`src/rtl/uart_rx.sv`:
```
// 8N1 UART receiver: two-flop input synchroniser, mid-bit start validation,
// centre sampling of data/stop bits, one-cycle valid / framing-error strobes.
module uart_rx #(
   parameter int unsigned CLKS_PER_BIT = 5208,
   parameter int unsigned HALF_BIT     = CLKS_PER_BIT / 2
) (
   input  logic       clk,
   input  logic       rstn,
   input  logic       serial_dat_in,
   output logic [7:0] data_out,
   output logic       data_valid,
   output logic       frame_err,
   output logic       receiving
);

   localparam int unsigned CW = (CLKS_PER_BIT > 1) ? $clog2(CLKS_PER_BIT) : 1;
   localparam logic [CW-1:0] HALF_M1 = CW'(HALF_BIT - 1);
   localparam logic [CW-1:0] FULL_M1 = CW'(CLKS_PER_BIT - 1);

   typedef enum logic [2:0] {
      IDLE  = 3'd0,
      START = 3'd1,
      DATA  = 3'd2,
      STOP  = 3'd3,
      BREAK = 3'd4
   } state_t;

   state_t        state_q, state_d;
   logic          sync_q;
   logic          rx_s_q;
   logic [CW-1:0] cnt_q, cnt_d;
   logic [2:0]    idx_q, idx_d;
   logic [7:0]    shift_q, shift_d;
   logic [7:0]    data_q, data_d;
   logic          dv_q, dv_d;
   logic          fe_q, fe_d;

   always_ff @(posedge clk) begin
      if (!rstn) begin
         sync_q  <= 1'b1;
         rx_s_q  <= 1'b1;
         state_q <= IDLE;
         cnt_q   <= '0;
         idx_q   <= '0;
         shift_q <= '0;
         data_q  <= '0;
         dv_q    <= 1'b0;
         fe_q    <= 1'b0;
      end else begin
         sync_q  <= serial_dat_in;
         rx_s_q  <= sync_q;
         state_q <= state_d;
         cnt_q   <= cnt_d;
         idx_q   <= idx_d;
         shift_q <= shift_d;
         data_q  <= data_d;
         dv_q    <= dv_d;
         fe_q    <= fe_d;
      end
   end

   always_comb begin
      state_d = state_q;
      cnt_d   = cnt_q + CW'(1);
      idx_d   = idx_q;
      shift_d = shift_q;
      data_d  = data_q;
      dv_d    = 1'b0;
      fe_d    = 1'b0;
      case (state_q)
         IDLE: begin
            cnt_d = '0;
            if (!rx_s_q) state_d = START;
         end
         START: begin
            if (cnt_q == HALF_M1) begin
               cnt_d = '0;
               if (!rx_s_q) begin
                  state_d = DATA;
                  idx_d   = '0;
               end else begin
                  state_d = IDLE;
               end
            end
         end
         DATA: begin
            if (cnt_q == FULL_M1) begin
               cnt_d   = '0;
               shift_d = {rx_s_q, shift_q[7:1]};
               if (idx_q == 3'd7) state_d = STOP;
               else               idx_d   = idx_q + 3'd1;
            end
         end
         STOP: begin
            if (cnt_q == FULL_M1) begin
               cnt_d = '0;
               if (rx_s_q) begin
                  data_d  = shift_q;
                  dv_d    = 1'b1;
                  state_d = IDLE;
               end else begin
                  fe_d    = 1'b1;
                  state_d = BREAK;
               end
            end
         end
         BREAK: begin
            // a line held low must rise before a new start bit can be seen
            if (rx_s_q) begin
               cnt_d   = '0;
               state_d = IDLE;
            end
         end
         default: begin
            cnt_d   = '0;
            state_d = IDLE;
         end
      endcase
   end

   assign data_out   = data_q;
   assign data_valid = dv_q;
   assign frame_err  = fe_q;
   assign receiving  = (state_q != IDLE);

endmodule
```
`config.mk`:
```
export PLATFORM = ihp-sg13g2
export DESIGN_NAME = uart_rx
export DESIGN_NICKNAME = d
export VERILOG_FILES = /design/src/rtl/uart_rx.sv
export SDC_FILE = /design/constraint.sdc
export NUM_CORES = 1
export LEC_CHECK = 0
export BUFFER_PORTS_ARGS = -buffer_cell sg13g2_buf_2
export CAP_MARGIN = 30
export CELL_PAD_IN_SITES_DETAIL_PLACEMENT = 0
export CELL_PAD_IN_SITES_GLOBAL_PLACEMENT = 1
export CORE_ASPECT_RATIO = 0.7
export CORE_MARGIN = 20
export CORE_UTILIZATION = 48
export DETAILED_ROUTE_END_ITERATION = 6
export PLACE_DENSITY_LB_ADDON = 0.2
export SLEW_MARGIN = 20
export SYNTH_ARGS = -nofsm -noshare
export SYNTH_HDL_FRONTEND = slang
export SYNTH_SLANG_ARGS = --single-unit
```
`constraint.sdc`:
```
create_clock -name clk -period 1.7 [get_ports clk]
set_clock_uncertainty 0.15 [all_clocks]
set_input_delay 0 -clock clk [delete_from_list [all_inputs] [get_ports clk]]
set_output_delay 0 -clock clk [all_outputs]
set_load 0.02 [all_outputs]
```
`ihp-sg13g2_excerpts/config.mk`:
```
# Excerpt of ihp-sg13g2/config.mk
# A value set with ?= is a default, which the design's own settings replace.
export DONT_USE_CELLS += \
sg13g2_lgcp_1 \
sg13g2_sighold \
sg13g2_slgcp_1 \
sg13g2_dfrbp_2
export IO_PLACER_V ?= Metal2
export IO_PLACER_H ?= Metal3
export CORE_MARGIN ?= 17.5
export PLACE_DENSITY ?= 0.65
export MIN_ROUTING_LAYER    ?= Metal2
export MAX_ROUTING_LAYER    ?= Metal5
```
`ihp-sg13g2_excerpts/tech.lef`:
```
# Excerpt of ihp-sg13g2/lef/sg13g2_tech.lef
LAYER Metal2
  TYPE ROUTING ;
  DIRECTION VERTICAL ;
  PITCH 0.48 ;
  WIDTH 0.20 ;
END Metal2
LAYER Metal3
  TYPE ROUTING ;
  DIRECTION HORIZONTAL ;
  PITCH 0.42 ;
  WIDTH 0.20 ;
END Metal3
LAYER Metal4
  TYPE ROUTING ;
  DIRECTION VERTICAL ;
  PITCH 0.48 ;
  WIDTH 0.20 ;
END Metal4
LAYER Metal5
  TYPE ROUTING ;
  DIRECTION HORIZONTAL ;
  PITCH 0.42 ;
  WIDTH 0.20 ;
END Metal5
# Excerpt of ihp-sg13g2/lef/sg13g2_stdcell.lef
SITE CoreSite
  CLASS CORE ;
  SIZE 0.48 BY 3.78 ;
END CoreSite
```
`ihp-sg13g2_excerpts/setRC.tcl`:
```
# Excerpt of ihp-sg13g2/setRC.tcl
# Resistance in kohm and capacitance in pF, per um of wire. Final timing uses extracted values instead.
set_layer_rc -layer Metal2 -resistance 2.53519E-03 -capacitance 1.69121E-04
set_layer_rc -layer Metal3 -resistance 1.54329E-03 -capacitance 1.82832E-04
set_layer_rc -layer Metal4 -resistance 6.31424E-04 -capacitance 1.66454E-04
set_layer_rc -layer Metal5 -resistance 6.84051E-04 -capacitance 8.57431E-05
set_wire_rc -signal -resistance 2.07259E-03 -capacitance 1.73072E-04
set_wire_rc -clock -resistance 2.48603E-03 -capacitance 1.44812E-04
```
`ihp-sg13g2_excerpts/cells.lib`:
```
/* An excerpt, not the whole library; the values are those that the flow read. It holds, for a
   selection of cell families, the type with the most total area after synthesis of the first run.
   Some cells of the worst setup path after layout of the first run are included. Some of that
   path's arcs have their delay table, with only the index points near the path's slews and loads.
   Further tables are examples, with their first few index points only. Other cells, attributes and
   tables are omitted. */
/* ihp-sg13g2/lib/sg13g2_stdcell_typ_1p20V_25C.lib */
library (sg13g2_stdcell_typ_1p20V_25C) {
  delay_model : table_lookup;
  capacitive_load_unit (1,pf);
  leakage_power_unit : "1pW";
  time_unit : "1ns";
  voltage_unit : "1V";
  nom_temperature : 25;
  nom_voltage : 1.2;
  operating_conditions (sg13g2_stdcell_typ_1p20V_25C) {
    process : 1;
    temperature : 25;
    voltage : 1.2;
  }
  power_lut_template (POWER_7x7ds1) {
    variable_1 : input_transition_time;
    variable_2 : total_output_net_capacitance;
  }
  lu_table_template (TIMING_DELAY_7x7ds1) {
    variable_1 : input_net_transition;
    variable_2 : total_output_net_capacitance;
  }
  power_lut_template (passive_POWER_7x1ds1) {
    variable_1 : input_transition_time;
  }
  cell (sg13g2_a21oi_1) {
    area : 9.072;
    cell_leakage_power : 114.477;
    pin (Y) {
      direction : "output";
      function : "!((A1*A2)+B1)";
      timing () {
        related_pin : "A2";
        timing_sense : negative_unate;
        timing_type : combinational;
        cell_fall (TIMING_DELAY_7x7ds1) {
          index_1 ("0.0186, 0.0966");
          index_2 ("0.001, 0.0234");
          values ( \
            "0.0437264, 0.138243", \
            "0.0725252, 0.175583" \
          );
        }
      }
    }
    pin (A1) {
      direction : "input";
      capacitance : 0.00301392;
    }
    pin (A2) {
      direction : "input";
      capacitance : 0.00304949;
    }
    pin (B1) {
      direction : "input";
      capacitance : 0.00287829;
    }
  }
  cell (sg13g2_buf_1) {
    area : 7.2576;
    pin (X) {
      direction : "output";
      function : "A";
      timing () {
        related_pin : "A";
        timing_sense : positive_unate;
        timing_type : combinational;
        cell_fall (TIMING_DELAY_7x7ds1) {
          index_1 ("0.0966, 0.174");
          index_2 ("0.001, 0.0234");
          values ( \
            "0.0854813, 0.142136", \
            "0.105421, 0.163464" \
          );
        }
      }
    }
    pin (A) {
      direction : "input";
      capacitance : 0.00226339;
    }
  }
  cell (sg13g2_dfrbpq_1) {
    area : 48.9888;
    cell_leakage_power : 510.516;
    pin (Q) {
      direction : "output";
      function : "IQ";
      timing () {
        related_pin : "CLK";
        timing_sense : non_unate;
        timing_type : rising_edge;
        cell_fall (TIMING_DELAY_7x7ds1) {
          index_1 ("0.0186, 0.0966, 0.174");
          index_2 ("0.001, 0.0234, 0.039");
          values ( \
            "0.154285, 0.209118, 0.243731", \
            "0.191894, 0.246853, 0.281603", \
            "0.217177, 0.272107, 0.306819" \
          );
        }
      }
    }
    pin (CLK) {
      direction : "input";
      capacitance : 0.00276968;
      internal_power () {
        rise_power (passive_POWER_7x1ds1) {
          index_1 ("0.0186, 0.0966");
          values ( \
            "0.0110468, 0.0106605" \
          );
        }
      }
    }
    pin (D) {
      direction : "input";
      capacitance : 0.00141962;
    }
    pin (RESET_B) {
      direction : "input";
      capacitance : 0.00508666;
    }
    ff (IQ,IQN) {
      clear : "RESET_B'";
      clocked_on : "CLK";
      next_state : "D";
    }
  }
  cell (sg13g2_nand2b_1) {
    area : 9.072;
    cell_leakage_power : 128.618;
    pin (Y) {
      direction : "output";
      function : "!(!A_N*B)";
      internal_power () {
        related_pin : "B";
        rise_power (POWER_7x7ds1) {
          index_1 ("0.0186, 0.0966");
          index_2 ("0.001, 0.0234");
          values ( \
            "0.00203708, 0.00218975", \
            "0.00189283, 0.00205823" \
          );
        }
      }
    }
    pin (A_N) {
      direction : "input";
      capacitance : 0.00224218;
    }
    pin (B) {
      direction : "input";
      capacitance : 0.00302537;
    }
  }
  cell (sg13g2_nand4_1) {
    area : 10.8864;
    pin (Y) {
      direction : "output";
      function : "!(A*B*C*D)";
      timing () {
        related_pin : "D";
        timing_sense : negative_unate;
        timing_type : combinational;
        cell_fall (TIMING_DELAY_7x7ds1) {
          index_1 ("0.0966, 0.174, 0.3294");
          index_2 ("0.001, 0.0234");
          values ( \
            "0.108794, 0.289985", \
            "0.1265, 0.313436", \
            "0.15249, 0.354015" \
          );
        }
      }
    }
    pin (A) {
      direction : "input";
      capacitance : 0.00287103;
    }
    pin (B) {
      direction : "input";
      capacitance : 0.00301034;
    }
    pin (C) {
      direction : "input";
      capacitance : 0.00302907;
    }
    pin (D) {
      direction : "input";
      capacitance : 0.00299934;
    }
  }
  cell (sg13g2_nor3_2) {
    area : 16.3296;
    pin (Y) {
      direction : "output";
      function : "!(A+B+C)";
      timing () {
        related_pin : "B";
        timing_sense : negative_unate;
        timing_type : combinational;
        cell_rise (TIMING_DELAY_7x7ds1) {
          index_1 ("0.0186, 0.0966");
          index_2 ("0.001, 0.0468");
          values ( \
            "0.0646975, 0.269395", \
            "0.0892436, 0.298488" \
          );
        }
      }
    }
    pin (A) {
      direction : "input";
      capacitance : 0.00575969;
    }
    pin (B) {
      direction : "input";
      capacitance : 0.0057518;
    }
    pin (C) {
      direction : "input";
      capacitance : 0.00557185;
    }
  }
}
```
Yosys cells after proc, flatten, opt, wreduce, memory -nomap -nowiden
Index checks and enable logic that the tools add are counted.

storage, ports and cells
  register bits = 39
  input bits = 3
  output and inout port bits = 11

cells by class
  equality and inequality tests = 15
  multiplexer cells = 20
  reduce and logical (&&, ||, !) cells = 9
  add/subtract/negate cells = 2

operators with widths
  operator                 count
  $mux W13                 3
  $pmux W13 S3             1
  $mux W3                  11
  $ne A2 B2 Y1 const B     8
  $pmux W3 S5              1
  $add A13 B1 Y13 const B  1
  $eq A13 B12 Y1 const B   1
  $eq A13 B13 Y1 const B   1
  $eq A3 B2 Y1 const B     2
  $eq A3 B3 Y1 const B     2
  $pmux W3 S2              1
  $reduce_and A3 Y1        2
  $reduce_and A6 Y1        1
  $reduce_and A5 Y1        1
  $add A3 B1 Y3 const B    1
  $eq A3 B1 Y1 const B     1
  $logic_not A3 Y1         1
  $reduce_bool A3 Y1       1
  $mux W1                  2
  $mux W2                  1
  $reduce_and A2 Y1        1
  $reduce_bool A2 Y1       1
  $reduce_or A2 Y1         1

Logic depth before layout (Yosys ltp)
Gate-level depths: netlist of the first run.

  word-level depth = 4
  mapped depth = 7
  gate-level depth less buffers = 5

Worst setup path before layout of the first run
Ideal clock, no wire load.

  path kind = reg2reg
  from = register cnt_q[3]
  to = register idx_q[1]
  path slack = 0.203 ns
  required time = 1.423 ns
  stages on the path, launching flop included = 7
  buffers on the path = 1
  clock period less this slack = 1.497 ns
  arrival time = 1.220 ns
  cell sequence = dfrbpq_1 > nor4_2 > nand4_1 > nor4_2 > buf_8 > nand4_1 > o21ai_1

between the ends
  longest elaborated chain between the ends = 3

RTL lines
  item                                              line    text
  from (decl)                                       31      logic [CW-1:0] cnt_q, cnt_d;
  from (signal assigned)                            53      cnt_q <= cnt_d;
  $eq A13 B13 Y1 or $eq A13 B12 Y1 (tied branches)  87, 76
  $ne A2 B2 Y1 (no source line)                     --
  $reduce_and A5 Y1 (no source line) *              --
  to (signal assigned)                              54      idx_q <= idx_d;
  to (decl)                                         32      logic [2:0] idx_q, idx_d;

Every way passes the cells marked *; elsewhere a longest branch is shown, timed or not.
A chain may end at the register's enable or synchronous reset.

Final worst setup path of the first run
  from = register cnt_q[3]
  to = register data_q[2] (netlist: data_out[2])

between the ends
  longest elaborated chain between the ends = 2

RTL lines
  item                                line  text
  $eq A13 B13 Y1                      95    if (cnt_q == FULL_M1) begin
  $reduce_and A3 Y1 (no source line)  --
  to (signal assigned)                56    data_q <= data_d;
  to (decl)                           34    logic [7:0] data_q, data_d;

Every way passes these cells.

The excerpt's cells in the synthesized netlist of the first run
instances and area
  library cell      count  area (um^2)
  dfrbpq_1          39     1910.6
  nand2b_1          23     208.7
  a21oi_1           20     181.4
  nand4_1           8      87.1
  buf_1             4      29.0
  nor3_2            1      16.3
  other types (23)  121    1170.2
  total             216    3603.3

Cell delays on the worst setup path of the routed design of the first run
With extracted wires. A load is pins plus wire; the timer also models wire resistance, so a delay can differ from the table's value at that load.

start of the path
  path kind = reg2reg
  launch clock arrival = 0.2311 ns

arc by arc
  library cell  timing arc  edge in and out  input wire delay (ns)  slew at the input (ns)  fanout  load capacitance (pF)  cell delay (ns)
  dfrbpq_1      CLK to Q    rise to fall     0.0000                 0.0432                  6       0.0275                 0.2301
  nor4_2        A to Y      fall to rise     0.0003                 0.0900                  2       0.0086                 0.1799
  nand4_1       D to Y      rise to fall     0.0001                 0.1368                  2       0.0099                 0.1913
  buf_1         A to X      fall to fall     0.0001                 0.1445                  4       0.0187                 0.1432
  nor3_2        B to Y      fall to rise     0.0002                 0.0681                  2       0.0089                 0.1162
  buf_1         A to X      rise to rise     0.0001                 0.1094                  8       0.0339                 0.1818
  nand2b_1      A_N to Y    rise to rise     0.0006                 0.1439                  1       0.0042                 0.1077
  a21oi_1       A2 to Y     rise to fall     0.0000                 0.0333                  1       0.0028                 0.0570

end of the path
  arrival time = 1.4397 ns
  required time = 1.6542 ns
  path slack = 0.2144 ns

==> impl_results.md, run 1 <==
- Top-count cell post-synth: dfrbpq_1
- Period Utilization, post-route: 87.4%
- Post-DRT Antenna Nets: 0
- Crit end category: flip-flop
- Vias per cell: ~5.5
- Count of pins over their slew limit: 0
- Synth unique cells: 29
- Clock latency at the later pin of the worst-skew pair: around 230 ps
- Clk sinks: 39
- Area occupied by multi-input gates: 0.00157 mm2
- Total CTS buffers: 9
- Post-synthesis cell area: roughly 0.0036 mm2
- Most area-consuming cells after synthesis: dfrbpq_1, nand2b_1, nand2_1
- Metal2 WL: around 2.4 mm
- Post-CTS sizing: 0
- Achievable Freq: about 0.67 GHz
- CTS tree: done
- Layout filler cell count: between 300 and 400
- Routed length on Metal4: approximately 62 um
- Worst Tran Pin Value: between 200 and 300 ps
- WL Metal3: 3.03 mm
- Die X: approximately 140 um
- Root buf cell: buf_4
- H-tree Lvls: 3
- Synth-to-layout area growth: 16.9%
- Layout cell share with drive strength beyond 1: 9.06%
- Worst EP arrival: between 1000 and 1500 ps
- Initial Util: 51.3%
- Seq cells post-synth: 39
- RSZ-0062 raised after global routing: false
- Slew HR: about nine tenths
- Avg Synthesized Cell Area: 16.7 um2
- Final wirelength: 5.54 mm
- DPL Wire Length: approximately 4.2 mm
- DRT iter0 DRCs: 90
- Yosys warns: 1
- First-pass GRT wire length: 9.25 mm
- Top cell type's share of synthesized area: a little over half
- Critical Path Start Type: flip-flop
- Min Tclk post-route: between 1000 and 1500 ps
- Crit path required time: approximately 1700 ps
- Leakage power: around 190 nW
- Worst Setup Path Type: reg -> reg
- Status: completed
- Die area: between 0.015 and 0.02 mm2
- Pre-antenna DRT Iters: 4
- # diodes: 0
- Die extent in y: approximately 110 um
- CTS Buffer Depth: 2
- PwrDens: approximately 450 mW/mm2
- Placed cell count: between 200 and 300
- Vias post-DR: about 1.6k
- Worst vdd rail ir drop: 6.19 mV
- Post-synthesis sequential area ratio: 53.0%
- Final Non-Filler Cells: 287
- Core area: around 0.0070 mm2
- Setup violators final: 0
- Routed len/inst: 19.3 um
- Initial antenna violation count: 0
- Io pins: 14
- Max-cap violation count: 0
- Vias in the first global route: 1,648
- Crit Path Max Fanout: 8
- FF+latch area: roughly 0.0019 mm2
- # DRC: 0
- Overflow left after global routing: 0
- Port bufs: 13
- Most used DFF post-synth: dfrbpq_1
- Top cells by count, synth: dfrbpq_1, nand2_1, nand2b_1
- Hold Fails Final Rpt: 0
- Largest net degree at the start of global routing: 9
- Routability congestion estimate: roughly 0.46
- Nets: 291
- Mapped Cells: ~220
- Worst-path clk slew: approximately 40 ps
- Pins over their fanout limit: 0
- N_taps: 0
- Hold crit path type: reg -> reg
- Gr usage total: 5.22%
- Top Layer Used: Metal4
- Post-synth top area cell: dfrbpq_1
- Site row count: 18
- Sum Neg Setup Slack: 0 ps
==> final timing paths <==
kind,from,to,slack (ps),depth (start not counted)
worst max-delay path,cnt_q[3],data_out[2],210,7
worst min-delay path,sync_q,rx_s_q,120,1
worst max register to register,cnt_q[3],data_out[2],210,7
worst min register to register,sync_q,rx_s_q,120,1
==> state kept, by name (all words and copies together), names as in the netlist <==
| register | flops |
|---|---|
| rx_s_q | 1 |
| cnt_q | 13 |
| data_valid | 1 |
| shift_q | 8 |
| idx_q | 3 |
| data_out | 8 |
| sync_q | 1 |
| frame_err | 1 |
| state_q | 3 |
==> critical path, stage by stage (launching register included) <==
cell and delay (ps):
dfrbpq_1 230, nor4_2 180, nand4_1 190, buf_1 140, nor3_2 120, buf_1 180, nand2b_1 110, a21oi_1 60
==> cell type report <==
type | instances | area share, %
multi-input combinational | 162 | 37.4
clock buffer | 9 | 3.10
inverter | 8 | 1.03
tie | 39 | 6.72
sequential | 39 | 45.4
timing repair buffer | 29 | 6.25
clock inverter | 1 | 0.129
==> placed cells by master, fill, tap and decap left out, drive strengths merged, types with 4 or more instances in the layout <==
master  instances
buf            35
xor2            7
a21oi          20
nor2           20
nand2          28
dfrbpq         39
nand4           8
nor2b           6
nand2b         23
tiehi          39
o21ai           7
nor4            4
nand3          11
inv             9
xnor2           6
==> power breakdown <==
group | switching [W] | internal, W
clock | 0.000206 | 0.000196
combinational | 0.000125 | 0.0000758
sequential | 0.0000246 | 0.00127
total | 0.000355 | 0.00154
==> routing by layer <==
layer	vias to the layer above	track usage (%)
Metal5	-	0
Metal3	11	10.3
Metal1	868	-
Metal4	0	0
Metal2	692	10.5
==> what timing repair did <==
action                     4_1_cts  5_1_grt
setup endpoints to repair        0        4
setup buffers                    0        3
hold endpoints to repair        18        0
hold buffers                     3        0
==> per-stage QoR <==
stage,util [%],setup WS [ps],area (um2),hold slack (ps),total power [W]
after global placement,57.0,215,4000,10.9,0.00150
after detailed placement,57.0,161,4000,13.5,0.00150
after floorplan,-,203,3880,-53.2,0.00145
after CTS,59.6,145,4190,119,0.00190
after global routing,60.0,79.8,4210,138,0.00197
final,60.0,214,4210,116,0.00189
==> cells by family (layout without fill, tap and decap cells) <==
logic type	Yosys count	in the layout	synth area share (%)
AND/OR/NAND/NOR	113	113	28.3
flip-flops	39	39	53.0
AO/OA/AOI/OAI	35	35	9.67
buffers and inverters	14	47	3.07
XOR/XNOR	13	13	5.24
other	1	39	0.201
multiplexers	1	1	0.504
(Power assumes the default switching activity.)
==> run 2, diff against run 1 <==
Settings changed: ABC_AREA set to 1, CORE_UTILIZATION 48 to 47.
==> run 2 against run 1 <==
  * Critical path depth unchanged
  * Synthesized cell count decreased by 0.46%
  * Non-clock buffer count decreased by 4
  * Via count decreased by 4.9%
  * Register-to-register slack got worse by 50 ps
  * Global-route usage decreased by 0.45 points
==> impl_results.md, run 2 <==
- Status: completed
- Site row count: 18
- Most frequent cells in the layout: dfrbpq_1, tiehi, inv_1
- Worst R2R Path Depth: 7
- Leakage power: 191 nW
- Pre-antenna DRT Iters: 4
- DPL Wire Length: between 3 and 4 mm
- Hold Crit Start: sync_q
- Routed len/inst: 17.8 um
- Worst Setup Path Type: reg -> reg
- Top-count cell post-synth: dfrbpq_1
- Final wirelength: roughly 5 mm
- Die extent in y: around 110 um
- Mapped Cells: around 220
- Min Tclk post-route: 1530 ps
- Vias per cell: 5.28
- Clock latency at the later pin of the worst-skew pair: between 200 and 250 ps
- Slew HR: 88.9%
- Yosys warns: 1
- Overflow left after global routing: 0
- Pins over their fanout limit: 0
- Total CTS buffers: 9
- Comb pwr share: about 18%
- Clock Power Share: between 10% and 20%
- Vias post-DR: 1,494
- Post-synthesis sequential area ratio: 56.7%
- Synth unique cells: 23
- Top cells by count, synth: dfrbpq_1, inv_1, a21oi_1
- Most used DFF post-synth: dfrbpq_1
- Worst flop-to-flop path startpoint: cnt_q[2]
- Switching share of power: 22.0%
- Setup violators final: 0
- Count of pins over their slew limit: 0
- Setup ws final: around 170 ps
- Clk sinks: 39
- Worst EP arrival: ~1500 ps
- Hold Fails Final Rpt: 0
- H-tree Lvls: 3
- Root buf cell: buf_4
- Worst vdd rail ir drop: around 4.2 mV
- Max-cap violation count: 0
- Io pins: 14
- Dpl ws: approximately 150 ps
- Crit path required time: between 1500 and 2000 ps
- Internal cell power: 0.00163 W
- Routability congestion estimate: ~0.46
- Vias in the first global route: 1,567
- Max FFs per register: 13
- Largest reg by FF count: cnt_q
- PwrDens: approximately 530 mW/mm2
- Metal2 WL: between 2 and 2.5 mm
- Crit end category: flip-flop
- Worst Tran Pin Value: about 280 ps
- Worst Setup EP: cnt_q[12]
- Post-synthesis cell area: 0.00337 mm2
- First-pass GRT wire length: about 8.4 mm
- Achievable Freq: about 0.65 GHz
- Sum Neg Setup Slack: 0 ps
- Initial antenna violation count: 0
- Hold path depth: 1
- CTS Buffer Depth: 2
- Crit path launch: cnt_q[2]
- Die X: 141 um
- Largest net degree at the start of global routing: 9
- Post-synth top area cell: dfrbpq_1
- Nets: roughly 290
- Routed length on Metal4: ~65 um
- Initial Util: a little under 50%
- Gr usage total: 4.77%
- Crit Path Max Fanout: 5
- Core area: 0.00686 mm2
- # diodes: 0
- Most area-consuming cells after synthesis: dfrbpq_1, a21oi_1, o21ai_1
- Avg Synthesized Cell Area: 15.7 um2
- Hold crit path type: reg -> reg
- Worst-path clk slew: 40 ps
- DRT iter0 DRCs: around 50
- Seq cells post-synth: 39
- Flop-to-flop setup slack: 170 ps
- Net Switching: around 0.00046 W
- Period Utilization, post-route: roughly nine tenths
- RSZ-0062 raised after global routing: false
- Share of power burned in registers: 63.1%
- Reg-to-Reg End: cnt_q[12]
- Post-DRT Antenna Nets: 0
- Layout cell share with drive strength beyond 1: a little over a tenth
- Port bufs: 13
- Critical Path Start Type: flip-flop
- Total power: 0.00210 W
- CTS tree: done
- # DRC: 0
- Top cell type's share of synthesized area: ~57%
- Die area: ~0.016 mm2
- N_taps: 0
- WL Metal3: 2.55 mm
- Synth-to-layout area growth: 18.4%
run 2: cell types whose count changed in the layout (fill, tap and decap cells not counted), sizes merged, moves of 5 or more:
| cell | delta |
|---|---|
| xor2 | -7 |
| nand2 | -7 |
| inv | +24 |
| o21ai | +14 |
| nor3 | +11 |
| nand2b | -19 |
| nor2 | +5 |
| a21oi | +6 |
run 2: power groups by stage:
stage / combinational [W] / clock [W] / sequential (W)
finish: 0.000380 / 0.000392 / 0.00132
CTS: 0.000350 / 0.000402 / 0.00132
detailed placement: 0.000340 / 0 / 0.00134
global placement: 0.000341 / 0 / 0.00134
floorplan: 0.000259 / 0 / 0.00133
global route: 0.000424 / 0.000438 / 0.00132
run 2: area by class of cell:
cell class                      count  area (um2)
Fill cell                         390        2870
Inverter                           32         174
Multi-Input combinational cell    138        1240
Sequential cell                    39        1910
Clock buffer                        9         131
Tie cell                           39         283
Clock inverter                      1        5.44
Timing Repair Buffer               25         241
run 2: what timing repair did:
action                                  in CTS  in global routing
endpoints found under the hold margin       19                  0
gates resized for setup                      0                  1
endpoints found under the setup margin       0                  5
setup buffers                                0                  1
hold buffers                                 3                  0
run 2: metrics by stage:
stage | cells | instance area (um2) | hold slack (ps) | util [%]
CTS | 282 | 3970 | 125 | 57.9
global route | 283 | 3990 | 147 | 58.1
floorplan | 253 | 3640 | -53.2 | -
finish | 283 | 3990 | 124 | 58.1
global placement | 269 | 3780 | 13.0 | 55.2
detailed placement | 269 | 3780 | 15.9 | 55.2
run 2: worst max-delay path: stages, from the launching register on:
cell and delay [ps]:
dfrbpq_1 200, nand3_1 210, nor3_2 190, nand4_1 180, nor3_2 180, nand3_1 160
nand2b_2 50, nor2b_2 90
run 2: routing by layer:
metal	GRT usage (%)	share of wire, %	vias to the layer above
Metal1	-	-	832
Metal2	10.6	48	644
Metal3	8.71	51	18
Metal4	0	1.3	0
Metal5	0	0	-
run 2: kinds of logic (layout without fill, tap and decap cells):
| group | after synthesis | after routing | share of synthesized area (%) |
|---|---|---|---|
| flops | 39 | 39 | 56.7 |
| compound gates | 49 | 49 | 13.4 |
| xor+xnor | 3 | 3 | 1.29 |
| other cells | 1 | 39 | 0.216 |
| buf+inv | 37 | 67 | 6.30 |
| simple gates | 86 | 86 | 22.0 |
run 2: worst min-delay path by stage:
stage	slack, ps	endpoint
floorplan	-50	sync_q
global placement	10	sync_q
detailed placement	20	sync_q
CTS	130	rx_s_q
global route	150	rx_s_q
finish	120	rx_s_q
==> run 3, diff against run 2 <==
Clock period 1.7 ns to 1.5 ns, I/O delays scaled along.
==> run 3 against run 2 <==
  * Power rose by 15%
  * Via count up 4.1%
  * Combinational power rose by 17%
  * Critical path depth rose by 2
  * Hold slack got worse by 4.8 ps
  * Core utilization grew 2.5 points
  * Flip-flop and latch count stayed put
  * Final cell count rose by 4.9%
  * Sequential share of layout area fell by 1.9 points
  * Wire length rose by 6.2%
  * Register-to-register slack worse by 95 ps
  * Clock power increased by 16%
  * Critical endpoint is now state_q[2]
==> impl_results.md, run 3 (synthesized netlist as in run 2, its figures left out) <==
- Status: completed
- Nets: approximately 300
- Pins over their fanout limit: 0
- Layout cell share with drive strength beyond 1: between 10% and 20%
- Most frequent cells in the layout: tiehi, dfrbpq_1, inv_1
- Worst EP arrival: 1390 ps
- CTS Buffer Depth: 2
- PwrDens: 577 mW/mm2
- Dpl ws: around 44 ps
- CP most frequent cell: a21oi_1
- Largest net degree at the start of global routing: 9
- Worst Tran Pin Value: roughly 240 ps
- Busiest metal layer after global routing: Metal2
- Clock latency at the later pin of the worst-skew pair: between 200 and 250 ps
- Crit path required time: 1460 ps
- Initial antenna violation count: 0
- Slew HR: roughly nine tenths
- Hold crit path type: reg -> reg
- Crit end category: flip-flop
- Synth-to-layout area growth: 23.5%
- # DRC: 0
- Site row count: 18
- Post-DRT Antenna Nets: 0
- Core area: 0.00686 mm2
- Global routing usage on Metal3: under 10%
- Count of pins over their slew limit: 0
- GR Layer Usage Metal4: 0%
- DRT iter0 DRCs: roughly 100
- Largest reg by FF count: cnt_q
- Sum Neg Setup Slack: 0 ps
- Metal2 Use GR: a little over a tenth
- Slowest stage delay, CP: between 150 and 200 ps
- Gr usage total: a little under 5%
- Die area: about 0.016 mm2
- DPL Wire Length: roughly 3.9 mm
- Worst-path clk slew: ~40 ps
- Port bufs: 13
- Achievable Freq: 0.700 GHz
- Commonest non-fill, non-tap cell in the layout: tiehi
- CTS tree: done
- Initial Util: roughly half
- Clk sinks: 39
- Critical Path Start Type: flip-flop
- Leakage power: 184 nW
- N_taps: 0
- Crit Path Max Fanout: 5
- Routed len/inst: between 15 and 20 um
- Overflow left after global routing: 0
- Slowest CP cell: dfrbpq_1
- Setup ws final: 70.5 ps
- First-pass GRT wire length: 8.64 mm
- Root buf cell: buf_4
- Total power: 0.00240 W
- Worst vdd rail ir drop: roughly 3.2 mV
- Total CTS buffers: 9
- Hold Fails Final Rpt: 0
- Worst path cell trace: inv_1, nand4_1, nor2_1, nand2_2, a21oi_1, nand3_1, buf_4, a21oi_1, nor2b_1
- # diodes: 0
- Vias in the first global route: between 1.5k and 2k
- Io pins: 14
- Setup violators final: 0
- Vias post-DR: ~1.6k
- Pre-antenna DRT Iters: 4
- Final wirelength: 5.33 mm
- Min Tclk post-route: 1430 ps
- Die extent in y: between 100 and 150 um
- Fin Hold WS: around 120 ps
- Vias per cell: roughly 5.2
- H-tree Lvls: 3
- Max FFs per register: 13
- Routability congestion estimate: between 0.4 and 0.5
- Period Utilization, post-route: 95.3%
- Die X: 141 um
- Max-cap violation count: 0
- Worst Setup Path Type: reg -> reg
- RSZ-0062 raised after global routing: true
-- run 3: changes by cell type in the layout (fill, tap and decap cells not counted), sizes merged --
| cell | change |
|---|---|
| buf | +15 |
| dlygate4sd3 | -1 |
-- run 3: report_power, final --
part,internal (W),switching [W]
combinational,0.000172,0.000273
clock,0.000222,0.000231
sequential,0.00147,0.0000276
-- run 3: worst paths after layout --
path,start,to,slack (ps),depth (start not counted)
setup / recovery,cnt_q[11],state_q[2],70,9
hold / removal,sync_q,rx_s_q,120,1
setup reg to reg,cnt_q[11],state_q[2],70,9
hold reg to reg,sync_q,rx_s_q,120,1
-- run 3: final cells by class --
cell class | instances | area, um2
fillers | 375 | 2700
tie cells | 39 | 283
flip-flops and latches | 39 | 1920
inverters | 32 | 174
clock inverters | 1 | 5.44
multi-input cells | 138 | 1260
clock buffers | 9 | 131
repair buffers | 39 | 386
-- run 3: critical path: cells and delay by family, from the launching register on --
family / cells / cell delay [ps]
AOI/OAI and AO/OA: 2 / 180
buffers and inverters: 2 / 190
DFF: 1 / 190
and+or+nand+nor: 5 / 600
-- run 3: repair_timing --
action / in CTS / in global routing
endpoints found under the setup margin: 0 / 25
gates resized for setup: 0 / 15
setup buffers: 0 / 10
hold buffers: 2 / 0
endpoints found under the hold margin: 16 / 0
-- run 3: metrics by stage --
step	util (%)	area (um2)	cells
6_report	60.6	4160	297
4_1_cts	58.5	4010	287
3_5_place_dp	56.0	3840	275
3_3_place_gp	56.0	3840	275
2_1_floorplan	-	3640	253
5_1_grt	60.6	4160	297
-- run 3: routing by layer --
| layer | share of wire (%) | up-vias | routed length, um |
|---|---|---|---|
| Metal1 | - | 860 | - |
| Metal3 | 49 | 24 | 2630 |
| Metal4 | 1.3 | 0 | 70 |
| Metal2 | 49 | 672 | 2640 |
| Metal5 | 0 | - | 0 |
